===== src/rtl/rect_filler.sv =====
// ============================================================================
// Module   : rect_filler
// Purpose  : Fills an axis-aligned rectangle of a 1024-pixel-wide frame
//            buffer with one colour by pushing 8-pixel DDR2 write bursts.
// Revision : 1.0
// ============================================================================
`default_nettype none

module rect_filler #(
    parameter logic [30:0] FB_BASE = 31'h0010_0000
) (
    input  logic         clk,
    input  logic         rst,
    input  logic         valid,
    output logic         ready,
    input  logic [23:0]  color,
    input  logic [9:0]   x0,
    input  logic [9:0]   y0,
    input  logic [9:0]   x1,
    input  logic [9:0]   y1,
    input  logic         af_full,
    input  logic         wdf_full,
    output logic [30:0]  af_addr_din,
    output logic         af_wr_en,
    output logic [127:0] wdf_din,
    output logic [15:0]  wdf_mask_din,
    output logic         wdf_wr_en
);

    typedef enum logic [1:0] {
        S_IDLE = 2'd0,
        S_W1   = 2'd1,
        S_W2   = 2'd2
    } state_t;

    state_t         r_state;
    logic [9:0]     r_x0;
    logic [9:0]     r_x1;
    logic [9:0]     r_y1;
    logic [6:0]     r_cx;
    logic [9:0]     r_cy;
    logic [30:0]    r_addr;
    logic [127:0]   r_din;
    logic [15:0]    r_mask;

    logic           w_accept;
    logic           w_degen;
    logic           w_push1;
    logic           w_push2;
    logic           w_row_end;
    logic           w_last;
    logic [6:0]     w_next_cx;
    logic [9:0]     w_next_cy;

    function automatic logic [30:0] f_addr(input logic [6:0] cx, input logic [9:0] cy);
        return FB_BASE + {11'd0, cy, 10'd0} + {21'd0, cx, 3'd0};
    endfunction

    // Pixel p of word 'half' sits at x = {cx, half, p}; bytes outside [lo,hi] are masked.
    function automatic logic [15:0] f_mask(input logic [6:0] cx, input logic half,
                                           input logic [9:0] lo, input logic [9:0] hi);
        logic [15:0] m;
        logic [9:0]  px;
        m = 16'h0000;
        for (int p = 0; p < 4; p++) begin
            px = {cx, half, p[1:0]};
            if ((px < lo) || (px > hi))
                m[4*p +: 4] = 4'hF;
        end
        return m;
    endfunction

    assign w_accept  = valid && (r_state == S_IDLE);
    assign w_degen   = (x0 > x1) || (y0 > y1);
    assign w_push1   = (r_state == S_W1) && !af_full && !wdf_full;
    assign w_push2   = (r_state == S_W2) && !wdf_full;
    // Compare burst indices so x1 = 1023 ends the row without the cursor overflowing.
    assign w_row_end = (r_cx >= r_x1[9:3]);
    assign w_last    = w_row_end && (r_cy >= r_y1);
    assign w_next_cx = w_row_end ? r_x0[9:3] : r_cx + 7'd1;
    assign w_next_cy = w_row_end ? r_cy + 10'd1 : r_cy;

    // Enables are qualified by the live full flags so a push never meets a full FIFO.
    assign ready        = (r_state == S_IDLE);
    assign af_wr_en     = w_push1;
    assign wdf_wr_en    = w_push1 || w_push2;
    assign af_addr_din  = r_addr;
    assign wdf_din      = r_din;
    assign wdf_mask_din = r_mask;

    always_ff @(posedge clk) begin
        if (rst) begin
            r_state <= S_IDLE;
            r_x0    <= 10'd0;
            r_x1    <= 10'd0;
            r_y1    <= 10'd0;
            r_cx    <= 7'd0;
            r_cy    <= 10'd0;
            r_addr  <= 31'd0;
            r_din   <= 128'd0;
            r_mask  <= 16'hFFFF;
        end else begin
            case (r_state)
                S_IDLE: begin
                    if (w_accept) begin
                        r_x0  <= x0;
                        r_x1  <= x1;
                        r_y1  <= y1;
                        r_din <= {4{8'h00, color}};
                        if (!w_degen) begin
                            r_cx    <= x0[9:3];
                            r_cy    <= y0;
                            r_addr  <= f_addr(x0[9:3], y0);
                            r_mask  <= f_mask(x0[9:3], 1'b0, x0, x1);
                            r_state <= S_W1;
                        end
                    end
                end
                S_W1: begin
                    if (w_push1) begin
                        r_mask  <= f_mask(r_cx, 1'b1, r_x0, r_x1);
                        r_state <= S_W2;
                    end
                end
                S_W2: begin
                    if (w_push2) begin
                        if (w_last) begin
                            r_state <= S_IDLE;
                        end else begin
                            r_cx    <= w_next_cx;
                            r_cy    <= w_next_cy;
                            r_addr  <= f_addr(w_next_cx, w_next_cy);
                            r_mask  <= f_mask(w_next_cx, 1'b0, r_x0, r_x1);
                            r_state <= S_W1;
                        end
                    end
                end
                default: r_state <= S_IDLE;
            endcase
        end
    end

endmodule

`default_nettype wire


===== config.mk =====
export PLATFORM = ihp-sg13g2
export DESIGN_NAME = rect_filler
export DESIGN_NICKNAME = d
export VERILOG_FILES = /design/src/rtl/rect_filler.sv
export SDC_FILE = /design/constraint.sdc
export NUM_CORES = 1
export LEC_CHECK = 0
export ABC_AREA = 0
export BUFFER_PORTS_ARGS = -buffer_cell sg13g2_buf_2
export CORE_ASPECT_RATIO = 0.6
export CORE_MARGIN = 22
export CORE_UTILIZATION = 54
export CTS_CLUSTER_SIZE = 6
export DETAILED_ROUTE_END_ITERATION = 8
export PLACE_DENSITY = 0.84
export SLEW_MARGIN = 15
export SYNTH_ARGS = -nofsm -noshare
export SYNTH_HDL_FRONTEND = slang
export SYNTH_SLANG_ARGS = --single-unit

===== constraint.sdc =====
create_clock -name clk -period 2.27 [get_ports clk]
set_input_delay 0.454 -clock clk [delete_from_list [all_inputs] [get_ports clk]]
set_output_delay 0.454 -clock clk [all_outputs]
set_load 0.05 [all_outputs]

==> flow_metrics.env, run 1 <==
export IMPL_run_status="complete, but fails checks"
export IMPL_failed_checks="fanout limit"
export IMPL_worstMarginPinSlew_ps=331.2
export IMPL_clock_root_buffer="buf_8"
export IMPL_grt_pass1_vias=7134
export IMPL_wl_metal2_mm=16.19
export IMPL_dr_total_vias=7080
export IMPL_worstPathCellList="buf_1, nor2b_2, a221oi_1, a221oi_1, buf_1, o21ai_1, a21o_1, nand4_1, buf_1, a221oi_1, a221oi_1, and4_1, o21ai_1"
export IMPL_post_cts_setup_buffers=0
export IMPL_synthSimpleGateAreaFrac=0.2969
export IMPL_topRoutingLayerUsed="Metal5"
export IMPL_post_synthesis_share_of_cell_area_spent_on_xor_and_xnor_gates=0.03164
export IMPL_hold_viol_final=0
export IMPL_cap_viol_max_count=0
export IMPL_crit_top_cell="a221oi_1"
export IMPL_period_share=0.9622
export IMPL_finalMaxSlewViolations=0
export IMPL_power_density_mw_per_mm2=339.5
export IMPL_finalClockSkew_ps=7.806
export IMPL_post_detailed_route_count_of_antenna_violating_nets=0
export IMPL_drive_gt1_frac=0.1964
export IMPL_syn_inst=994
export IMPL_ioPinCount=247
export IMPL_numClockSinks=78
export IMPL_n_antenna_cell=0
export IMPL_ys_seq_elements=78
export IMPL_dieWidth_um=235.9
export IMPL_data_required_time_at_the_worst_endpoint_ps=2440
export IMPL_synth_top_cells_by_area="dfrbpq_1 32%, buf_1 11%, nand2_1 9.4%"
export IMPL_muxShareOfSynthArea=0.01217
export IMPL_initial_core_utilization=0.5492
export IMPL_worst_ep_arrival_time_ps=2360
export IMPL_timing_final_crit_period_ps=2184
export IMPL_synth_compound_area_frac=0.1825
export IMPL_clkSlewWorstSetupHoldPaths_ps=30
export IMPL_yosysUniqueCellTypes=37
export IMPL_worst_path_max_fanout=7
export IMPL_power_ir_vdd_worst_uv=9551
export IMPL_cts_tree="built"
export IMPL_pins_over_their_fanout_limit=1
export IMPL_cp_slowest_stage_delay_ps=260
export IMPL_critical_path_slowest_cell="dfrbpq_1"
export IMPL_rsz0062_at_grt="no"
export IMPL_final_util=0.6678
export IMPL_drcViolationCount=0
export IMPL_number_of_placement_rows=30
export IMPL_worst_slew_margin_rel=0.8679
export IMPL_leakage_nw=531.5
export IMPL_detailroute_wirelength_metal4_mm=1.049
export IMPL_areaGrowthSynthToFinish_pct=21.60
export IMPL_post_drt_wl_per_cell_um=27.58
export IMPL_nets=1291
export IMPL_post_synth_instance_area_mm2=0.01193
export IMPL_synth_avg_cell_area_um2=12.00
export IMPL_min_delay_path_class="flip-flop to flip-flop"
export IMPL_grtUsageTotal=0.1159
export IMPL_totalPowerFinal_mw=4.924
export IMPL_die_height_um=159.1
export IMPL_maximum_number_of_pins_on_one_net_before_global_route_repair=17
export IMPL_worst_setup_path_start_kind="flip-flop"
export IMPL_ctsHtreeMaxLevel=4
export IMPL_drt_total_wl_mm=33.70
export IMPL_post_route_setup_slack_ps=85.75
export IMPL_hpwlAfterDp_mm=27.85
export IMPL_initial_antenna_violation_count=0
export IMPL_crit_type="flip-flop to flip-flop"
export IMPL_synth_yosys_warnings=1
export IMPL_gp_weighted_congestion=0.5926
export IMPL_n_tap_cell=0
export IMPL_seq_area_frac_synth=0.3204
export IMPL_io_buffers=201
export IMPL_final_count_of_negative_setup_slack_endpoints=0
export IMPL_floorplan_core_area_mm2=0.02172
export IMPL_yosys_top_cell_area_share=0.3204
export IMPL_n_fill_cell=1141
export IMPL_metal3_length_mm=16.34
export IMPL_max_freq_mhz=457.8
export IMPL_yosys_area_top_type="dfrbpq_1"
export IMPL_dpl_worst_slack_ps=-13.64
export IMPL_worstSetupEndpointType="flip-flop"
export IMPL_design_die_area_mm2=0.03753
export IMPL_grt_pass1_wl_mm=50.07
export IMPL_holdBufCountCts=0
export IMPL_insertion_delay_ps=300
export IMPL_cts_buffers=17
export IMPL_vias_per_instance=5.794
export IMPL_dr_pass1_iters=5
export IMPL_cts_root_to_sink_buffers=2
export IMPL_grt_overflow_total=0
export IMPL_synth_comb_area_leader="simple AND/OR/NAND/NOR gates"
export IMPL_post_cts_resize_count=0
export IMPL_drt_iter0_markers=574
==> critical path, delay by kind of cell, from the launching register on <==
kind,cells,cell delay (ps)
buffers and inverters,3,490
and+or+nand+nor,3,300
AOI/OAI and AO/OA,7,1020
DFF,1,260
==> through the flow <==
step	hold WS [ps]	cells	cell area [µm²]	TNS [ps]
6_report	304.0	1222	14500	0
5_1_grt	315.6	1222	14500	0
3_5_place_dp	296.1	1203	13740	-40.07
3_3_place_gp	290.7	1203	13740	0
4_1_cts	303.8	1222	14500	0
2_1_floorplan	276.7	1115	12810	0
==> registers in the layout (all words and copies together) (netlist names) <==
| name | count |
|---|---|
| wdf_din | 24 |
| r_x0 | 10 |
| r_x1 | 10 |
| r_y1 | 10 |
| r_cy | 9 |
| r_cx | 6 |
| wdf_mask_din | 4 |
| af_addr_din | 3 |
| r_state | 2 |
==> where the power goes <==
group | switching (mW) | internal [mW]
combinational | 0.915 | 0.427
clock | 0.473 | 1.06
sequential | 0.0807 | 1.97
total | 1.47 | 3.45
==> placed cells by master (no fill, tap or decap), drive strengths merged <==
| master | Yosys | final |
|---|---|---|
| a22oi | 10 | 10 |
| nor2b | 28 | 28 |
| nor2 | 73 | 73 |
| a221oi | 25 | 25 |
| nor4 | 14 | 14 |
| nand2b | 50 | 50 |
| xor2 | 14 | 14 |
| nand2 | 156 | 156 |
| a21oi | 109 | 109 |
| a21o | 15 | 15 |
| nand4 | 9 | 9 |
| mux2 | 8 | 8 |
| nand3 | 13 | 13 |
| or2 | 3 | 3 |
| and4 | 6 | 6 |
| or3 | 2 | 2 |
| o21ai | 58 | 58 |
| dfrbpq | 78 | 78 |
| and2 | 14 | 14 |
| nand3b | 5 | 5 |
| xnor2 | 12 | 12 |
| or4 | 3 | 3 |
| buf | 197 | 302 |
| tielo | 1 | 45 |
| and3 | 6 | 6 |
| inv | 50 | 52 |
| nor3 | 34 | 34 |
| tiehi | 1 | 78 |
==> area by class of cell <==
| cell class | count | area [µm²] | area share |
|---|---|---|---|
| Sequential cell | 78 | 3821 | 0.2634 |
| Clock buffer | 17 | 749.3 | 0.05166 |
| Tie cell | 123 | 892.7 | 0.06155 |
| Multi-Input combinational cell | 667 | 6249 | 0.4308 |
| Clock inverter | 2 | 10.89 | 0.0007506 |
| Inverter | 50 | 272.2 | 0.01876 |
| Timing Repair Buffer | 285 | 2509 | 0.1730 |
==> final timing paths <==
check | from | to | slack [ps] | depth (start not counted)
setup / recovery | r_cx[2]$_SDFFE_PP0P_ | wdf_mask_din[7]$_SDFFE_PP1P_ | 90 | 13
hold / removal | r_y1[0]$_SDFFE_PP0P_ | r_y1[0]$_SDFFE_PP0P_ | 300 | 2
setup reg to reg | r_cx[2]$_SDFFE_PP0P_ | wdf_mask_din[7]$_SDFFE_PP1P_ | 90 | 13
hold reg to reg | r_y1[0]$_SDFFE_PP0P_ | r_y1[0]$_SDFFE_PP0P_ | 300 | 2
==> Yosys cell counts (all sizes together) <==
cell type and number:
nor3 34, or4 3, and3 6, nand3b 5
nor4 14, a221oi 25, xnor2 12, xor2 14
dfrbpq 78, mux2 8, buf 197, a21o 15
or2 3, inv 50, o21ai 58, or3 2
nand3 13, and2 14, nor2b 28, tiehi 1
nand2b 50, tielo 1, nand4 9, nand2 156
a22oi 10, a21oi 109, and4 6, nor2 73
==> logic make-up (layout without fill, tap and decap cells) <==
kind of cell	after synthesis	after routing
buf+inv	247	354
xor+xnor	26	26
mux	8	8
other cells	2	123
simple gates	416	416
compound gates	217	217
flops	78	78
==> layer usage <==
metal | up-vias | GRT usage
Metal1 | 3561 | -
Metal2 | 3263 | 0.2636
Metal3 | 244 | 0.2044
Metal4 | 12 | 0.001273
Metal5 | - | 0
No activity file was read; power rests on OpenSTA's default activity.
==> run 2: changes to the inputs <==
- CORE_MARGIN: 22 -> unset
- CORE_UTILIZATION: 54 -> 48
- PLACE_DENSITY: 0.84 -> 0.79
- clock period: 2.27 -> 1.9 ns (I/O delays scaled with it)
==> run 2 against run 1 <==
Against the previous run: the run ends with fanout limit, setup timing unresolved; sequential share of layout area is 2.0 points lower; clock skew is 0.93 ps lower; die area is 0.16% lower; register-to-register slack worse by 130 ps; clock power is 19% higher; fmax is 12% higher; wire length is 4.7% higher; flip-flop and latch count stayed put; worst hold slack worse by 50 ps.
==> flow_metrics.env, run 2 (synthesis gave the netlist of run 1 again) <==
export IMPL_drive_gt1_frac=0.2229
export IMPL_r2r_end="wdf_mask_din[3]$_SDFFE_PP1P_"
export IMPL_pins_over_their_fanout_limit=1
export IMPL_worst_slew_margin_rel=0.8666
export IMPL_floorplan_core_area_mm2=0.02379
export IMPL_max_freq_mhz=513.0
export IMPL_nets=1415
export IMPL_timing_rr_start="r_x1[3]$_SDFFE_PP0P_"
export IMPL_metal3_length_mm=16.84
export IMPL_finish_instance_area_mm2=0.01578
export IMPL_n_fill_cell=1259
export IMPL_power_ir_vdd_worst_uv=9956
export IMPL_setup_total_negative_slack_ps=-152.5
export IMPL_dpl_instance_area_mm2=0.01454
export IMPL_die_height_um=157.1
export IMPL_drcViolationCount=0
export IMPL_commonest_non_fill_non_tap_cell_in_the_layout="buf_2"
export IMPL_rsz0062_at_grt="yes"
export IMPL_timing_reg2reg_worst_path_depth=15
export IMPL_hpwlAfterDp_mm=28.66
export IMPL_grtUsageTotal=0.1207
export IMPL_dpl_cell_count=1301
export IMPL_grt_pass1_wl_mm=51.96
export IMPL_gp_weighted_congestion=0.5966
export IMPL_leakage_nw=593.7
export IMPL_timing_final_crit_period_ps=1949
export IMPL_dr_total_vias=7534
export IMPL_worst_path_max_fanout=5
export IMPL_number_of_flip_flops_in_the_largest_register=24
export IMPL_numClockSinks=78
export IMPL_finalClockSkew_ps=6.874
export IMPL_areaGrowthSynthToFinish_pct=32.26
export IMPL_data_required_time_at_the_worst_endpoint_ps=2060
export IMPL_min_delay_path_class="primary input to flip-flop"
export IMPL_drt_iter0_markers=574
export IMPL_finalMaxSlewViolations=0
export IMPL_dr_pass1_iters=5
export IMPL_fin_cells=1346
export IMPL_worstMarginPinSlew_ps=334.4
export IMPL_failed_checks="fanout limit, setup timing"
export IMPL_ctsHtreeMaxLevel=4
export IMPL_dieWidth_um=238.5
export IMPL_post_detailed_route_count_of_antenna_violating_nets=0
export IMPL_grt_pass1_vias=7619
export IMPL_post_drt_wl_per_cell_um=26.22
export IMPL_clkSlewWorstSetupHoldPaths_ps=30
export IMPL_n_antenna_cell=0
export IMPL_run_status="complete, but fails checks"
export IMPL_power_density_mw_per_mm2=389.6
export IMPL_cap_viol_max_count=0
export IMPL_worstSetupEndpointType="flip-flop"
export IMPL_design_die_area_mm2=0.03747
export IMPL_n_tap_cell=0
export IMPL_seqPwrFrac=0.399
export IMPL_reg2reg_setup_slack_ps=-50
export IMPL_cell_internal_pwr_mw=4.312
export IMPL_post_route_setup_slack_ps=-49.25
export IMPL_dpl_worst_slack_ps=-254.1
export IMPL_ioPinCount=247
export IMPL_worst_ep_arrival_time_ps=2110
export IMPL_timing_hold_worst_start="color[22]"
export IMPL_crit_type="flip-flop to flip-flop"
export IMPL_initial_core_utilization=0.5013
export IMPL_detailroute_wirelength_metal4_mm=1.288
export IMPL_wl_metal2_mm=17.04
export IMPL_topRoutingLayerUsed="Metal5"
export IMPL_cts_buffers=17
export IMPL_clock_root_buffer="buf_8"
export IMPL_drt_total_wl_mm=35.30
export IMPL_power_switching_mw=1.833
export IMPL_grt_overflow_total=0
export IMPL_period_share=1.026
export IMPL_worst_setup_path_startpoint="r_x1[3]$_SDFFE_PP0P_"
export IMPL_final_count_of_negative_setup_slack_endpoints=4
export IMPL_number_of_placement_rows=31
export IMPL_hold_viol_final=0
export IMPL_p_sw_frac=0.2983
export IMPL_cts_tree="built"
export IMPL_cts_root_to_sink_buffers=2
export IMPL_holdBufCountCts=0
export IMPL_worst_setup_path_start_kind="flip-flop"
export IMPL_io_buffers=201
export IMPL_maximum_number_of_pins_on_one_net_before_global_route_repair=17
export IMPL_most_common_layout_cells="226 x buf_2, 164 x buf_1, 153 x nand2_1"
export IMPL_crit_path_end="wdf_mask_din[3]$_SDFFE_PP1P_"
export IMPL_power_frac_clock=0.296
export IMPL_combinationalPowerShare=0.305
export IMPL_insertion_delay_ps=300
export IMPL_vias_per_instance=5.597
export IMPL_initial_antenna_violation_count=0
==> run 2: changes by cell type in the layout (fill, tap and decap cells not counted), sizes merged <==
| cell | change |
|---|---|
| buf | +124 |
==> run 2: per-layer routing <==
metal | vias up | GRT usage
Metal4 | 17 | 0.001582
Metal2 | 3427 | 0.2775
Metal5 | - | 0
Metal3 | 272 | 0.2115
Metal1 | 3818 | -
==> run 2: layout make-up <==
| cell class | count | area (µm²) | area share |
|---|---|---|---|
| clock buffer | 17 | 749.3 | 0.04750 |
| sequential | 78 | 3839 | 0.2434 |
| inverter | 50 | 272.2 | 0.01725 |
| multi-input combinational | 667 | 6365 | 0.4035 |
| timing repair buffer | 409 | 3647 | 0.2312 |
| tie | 123 | 892.7 | 0.05658 |
| clock inverter | 2 | 10.89 | 0.0006901 |
==> run 2: through the flow <==
stage          hold WS (ps)  power (mW)  utilization
6_report              254.4       6.147       0.6631
3_3_place_gp          290.7       4.110       0.6109
2_1_floorplan         276.7       3.598            -
4_1_cts               221.9       6.021       0.6484
5_1_grt               225.9       6.353       0.6631
3_5_place_dp          294.1       4.144       0.6109
==> run 2: critical path: stages, from the launching register on <==
cell	delay (ps)
dfrbpq_2	190
nor2b_2	120
nand3_1	90
a221oi_1	190
buf_2	140
buf_2	90
nor2_2	40
buf_8	90
buf_8	80
a21oi_1	70
a221oi_1	70
or4_1	210
buf_2	100
or3_1	170
nor2_1	70
a221oi_1	90
==> run 2: what timing repair did <==
item | in CTS | in global routing
endpoints found under the setup margin | 20 | 22
endpoints found under the hold margin | 0 | 0
gates resized for setup | 22 | 29
pin swaps | 11 | 34
setup buffers | 7 | 19
==> run 2: power by group through the flow <==
| stage | Combinational [mW] | Clock (mW) | Sequential [mW] |
|---|---|---|---|
| global placement | 1.65 | 0 | 2.46 |
| CTS | 1.73 | 1.84 | 2.45 |
| detailed placement | 1.68 | 0 | 2.46 |
| floorplan | 1.06 | 0 | 2.53 |
| global route | 1.99 | 1.90 | 2.46 |
| finish | 1.87 | 1.82 | 2.45 |
==> run 2: how the worst min path moves through the flow <==
stage	end	slack [ps]	cells after the start
after floorplan	r_y1[8]$_SDFFE_PP0P_	280	2
after global placement	r_y1[0]$_SDFFE_PP0P_	290	2
after detailed placement	r_y1[3]$_SDFFE_PP0P_	290	2
after CTS	wdf_din[105]$_SDFFE_PP0P_	220	3
after global routing	wdf_din[97]$_SDFFE_PP0P_	230	3
final	wdf_din[118]$_SDFFE_PP0P_	250	3
==> run 3: changes to the inputs <==
- CORE_MARGIN: unset -> 20
==> run 3 against run 2 <==
Against the previous run: the run still ends with fanout limit, setup timing unresolved; global-route usage down 0.33 points; clock power about the same; largest power group unchanged; worst hold slack gained 3.1 ps; critical path depth unchanged; flip-flop and latch count is the same; largest cell class unchanged.
==> flow_metrics.env, run 3 (synthesis gave the netlist of run 1 again) <==
export IMPL_crit_family="compound AO/OA/AOI/OAI gates"
export IMPL_cp_slowest_stage_delay_ps=240
export IMPL_insertion_delay_ps=290
export IMPL_pins_over_their_fanout_limit=1
export IMPL_drive_gt1_frac=0.2174
export IMPL_initial_core_utilization=0.5013
export IMPL_n_tap_cell=0
export IMPL_finalClockSkew_ps=12.14
export IMPL_final_util=0.6576
export IMPL_gp_weighted_congestion=0.6006
export IMPL_holdBufCountCts=0
export IMPL_grt_overflow_total=0
export IMPL_totalPowerFinal_mw=6.108
export IMPL_reg2reg_setup_slack_ps=-80
export IMPL_dr_total_vias=7705
export IMPL_dpl_cell_count=1298
export IMPL_design_die_area_mm2=0.03947
export IMPL_worst_path_max_fanout=6
export IMPL_timing_rr_start="r_cx[2]$_SDFFE_PP0P_"
export IMPL_topRoutingLayerUsed="Metal5"
export IMPL_timing_critical_path_depth=15
export IMPL_die_height_um=162.1
export IMPL_multiInputGateArea_mm2=0.006325
export IMPL_dr_pass1_iters=4
export IMPL_n_antenna_cell=0
export IMPL_commonest_non_fill_non_tap_cell_in_the_layout="buf_2"
export IMPL_run_status="complete, but fails checks"
export IMPL_dpl_worst_slack_ps=-353.4
export IMPL_crit_path_end="wdf_mask_din[11]$_SDFFE_PP1P_"
export IMPL_fin_cells=1343
export IMPL_data_required_time_at_the_worst_endpoint_ps=2070
export IMPL_areaGrowthSynthToFinish_pct=31.17
export IMPL_ctsHtreeMaxLevel=4
export IMPL_grtUsageTotal=0.1174
export IMPL_worst_setup_path_start_kind="flip-flop"
export IMPL_maximum_number_of_pins_on_one_net_before_global_route_repair=17
export IMPL_worstMarginPinSlew_ps=333.0
export IMPL_detailroute_wirelength_metal4_mm=1.503
export IMPL_numClockSinks=78
export IMPL_period_share=1.041
export IMPL_final_count_of_negative_setup_slack_endpoints=4
export IMPL_worstPathCellList="nand2b_2, a221oi_1, a221oi_1, buf_2, buf_1, nor2_2, buf_2, buf_8, o21ai_1, nand2_2, buf_2, a21oi_1, a221oi_1, and4_1, o21ai_1"
export IMPL_cap_viol_max_count=0
export IMPL_worst_ep_arrival_time_ps=2140
export IMPL_hold_viol_final=0
export IMPL_nets=1412
export IMPL_drt_total_wl_mm=36.45
export IMPL_cp_buffers_inverters=5
export IMPL_io_buffers=201
export IMPL_post_route_setup_slack_ps=-78.62
export IMPL_post_detailed_route_count_of_antenna_violating_nets=0
export IMPL_min_delay_path_class="primary input to flip-flop"
export IMPL_clkSlewWorstSetupHoldPaths_ps=30
export IMPL_timing_final_crit_period_ps=1979
export IMPL_critical_path_slowest_cell="dfrbpq_2"
export IMPL_worst_slew_margin_rel=0.8672
export IMPL_vias_per_instance=5.737
export IMPL_grt_pass1_vias=7567
export IMPL_cts_root_to_sink_buffers=2
export IMPL_timing_reg2reg_worst_path_depth=15
export IMPL_finalMaxSlewViolations=0
export IMPL_number_of_flip_flops_in_the_largest_register=24
export IMPL_metal3_length_mm=17.07
export IMPL_ioPinCount=247
export IMPL_wl_metal2_mm=17.49
export IMPL_max_freq_mhz=505.4
export IMPL_n_fill_cell=1307
export IMPL_grt_pass1_wl_mm=53.22
export IMPL_failed_checks="fanout limit, setup timing"
export IMPL_initial_antenna_violation_count=0
export IMPL_worstSetupEndpointType="flip-flop"
export IMPL_power_ir_vdd_worst_uv=12890
export IMPL_leakage_nw=595.0
export IMPL_r2r_end="wdf_mask_din[11]$_SDFFE_PP1P_"
export IMPL_crit_type="flip-flop to flip-flop"
export IMPL_most_common_layout_cells="230 x buf_2, 163 x buf_1, 153 x nand2_1"
export IMPL_drt_iter0_markers=549
export IMPL_cts_buffers=17
export IMPL_power_density_mw_per_mm2=390.4
export IMPL_post_drt_wl_per_cell_um=27.14
export IMPL_clock_root_buffer="buf_8"
export IMPL_number_of_placement_rows=31
export IMPL_storage_cell_area_mm2=0.003834
export IMPL_dieWidth_um=243.5
export IMPL_worst_setup_path_startpoint="r_cx[2]$_SDFFE_PP0P_"
export IMPL_cts_tree="built"
export IMPL_drcViolationCount=0
export IMPL_hpwlAfterDp_mm=29.85
export IMPL_floorplan_core_area_mm2=0.02379
export IMPL_rsz0062_at_grt="yes"
[run 3: layer usage]
layer	global-route usage	up-vias
Metal4	0.003803	24
Metal1	-	3816
Metal3	0.2048	327
Metal2	0.2640	3538
Metal5	0.002745	-
[run 3: cell type report]
| cell class | instances | share of cell area |
|---|---|---|
| Clock buffer | 17 | 0.04790 |
| Clock inverter | 2 | 0.0006958 |
| Inverter | 50 | 0.01740 |
| Multi-Input combinational cell | 667 | 0.4043 |
| Sequential cell | 78 | 0.2450 |
| Tie cell | 123 | 0.05706 |
| Timing Repair Buffer | 406 | 0.2276 |
[run 3: repair_timing]
action                                  4_1_cts  5_1_grt
pin swaps                                    20       20
gates resized for setup                      17       17
setup buffers                                19       10
endpoints found under the setup margin       20       19
[run 3: worst reg2reg max path, stage by stage, from the launching register on]
cell	delay [ps]
dfrbpq_2	240
nand2b_2	70
a221oi_1	160
a221oi_1	120
buf_2	120
buf_1	90
nor2_2	130
buf_2	120
buf_8	70
o21ai_1	60
nand2_2	80
buf_2	90
a21oi_1	60
a221oi_1	180
and4_1	180
o21ai_1	60
[run 3: power breakdown]
part / switching, mW / internal, mW / total [mW]
clock network: 0.567 / 1.26 / 1.83
logic: 1.17 / 0.656 / 1.83
registers: 0.0906 / 2.36 / 2.45
total: 1.83 / 4.28 / 6.11
[run 3: worst min path at each step]
stage	from	to	slack [ps]	cells after the start
after detailed placement	r_y1[3]$_SDFFE_PP0P_	r_y1[3]$_SDFFE_PP0P_	300	2
after floorplan	r_y1[8]$_SDFFE_PP0P_	r_y1[8]$_SDFFE_PP0P_	280	2
after global placement	r_y1[0]$_SDFFE_PP0P_	r_y1[0]$_SDFFE_PP0P_	290	2
after CTS	color[7]	wdf_din[103]$_SDFFE_PP0P_	230	3
final	color[17]	wdf_din[113]$_SDFFE_PP0P_	260	3
after global routing	color[6]	wdf_din[102]$_SDFFE_PP0P_	240	3
[run 3: through the flow]
step                      TNS, ps  hold WS [ps]  instance area, µm²
after global routing        -2102         242.3               15650
after detailed placement    -4738         296.0               14510
after floorplan                 0         276.7               12810
after global placement      -3713         287.8               14510
final                      -214.9         257.5               15650
after CTS                  -9.680         230.3               15500
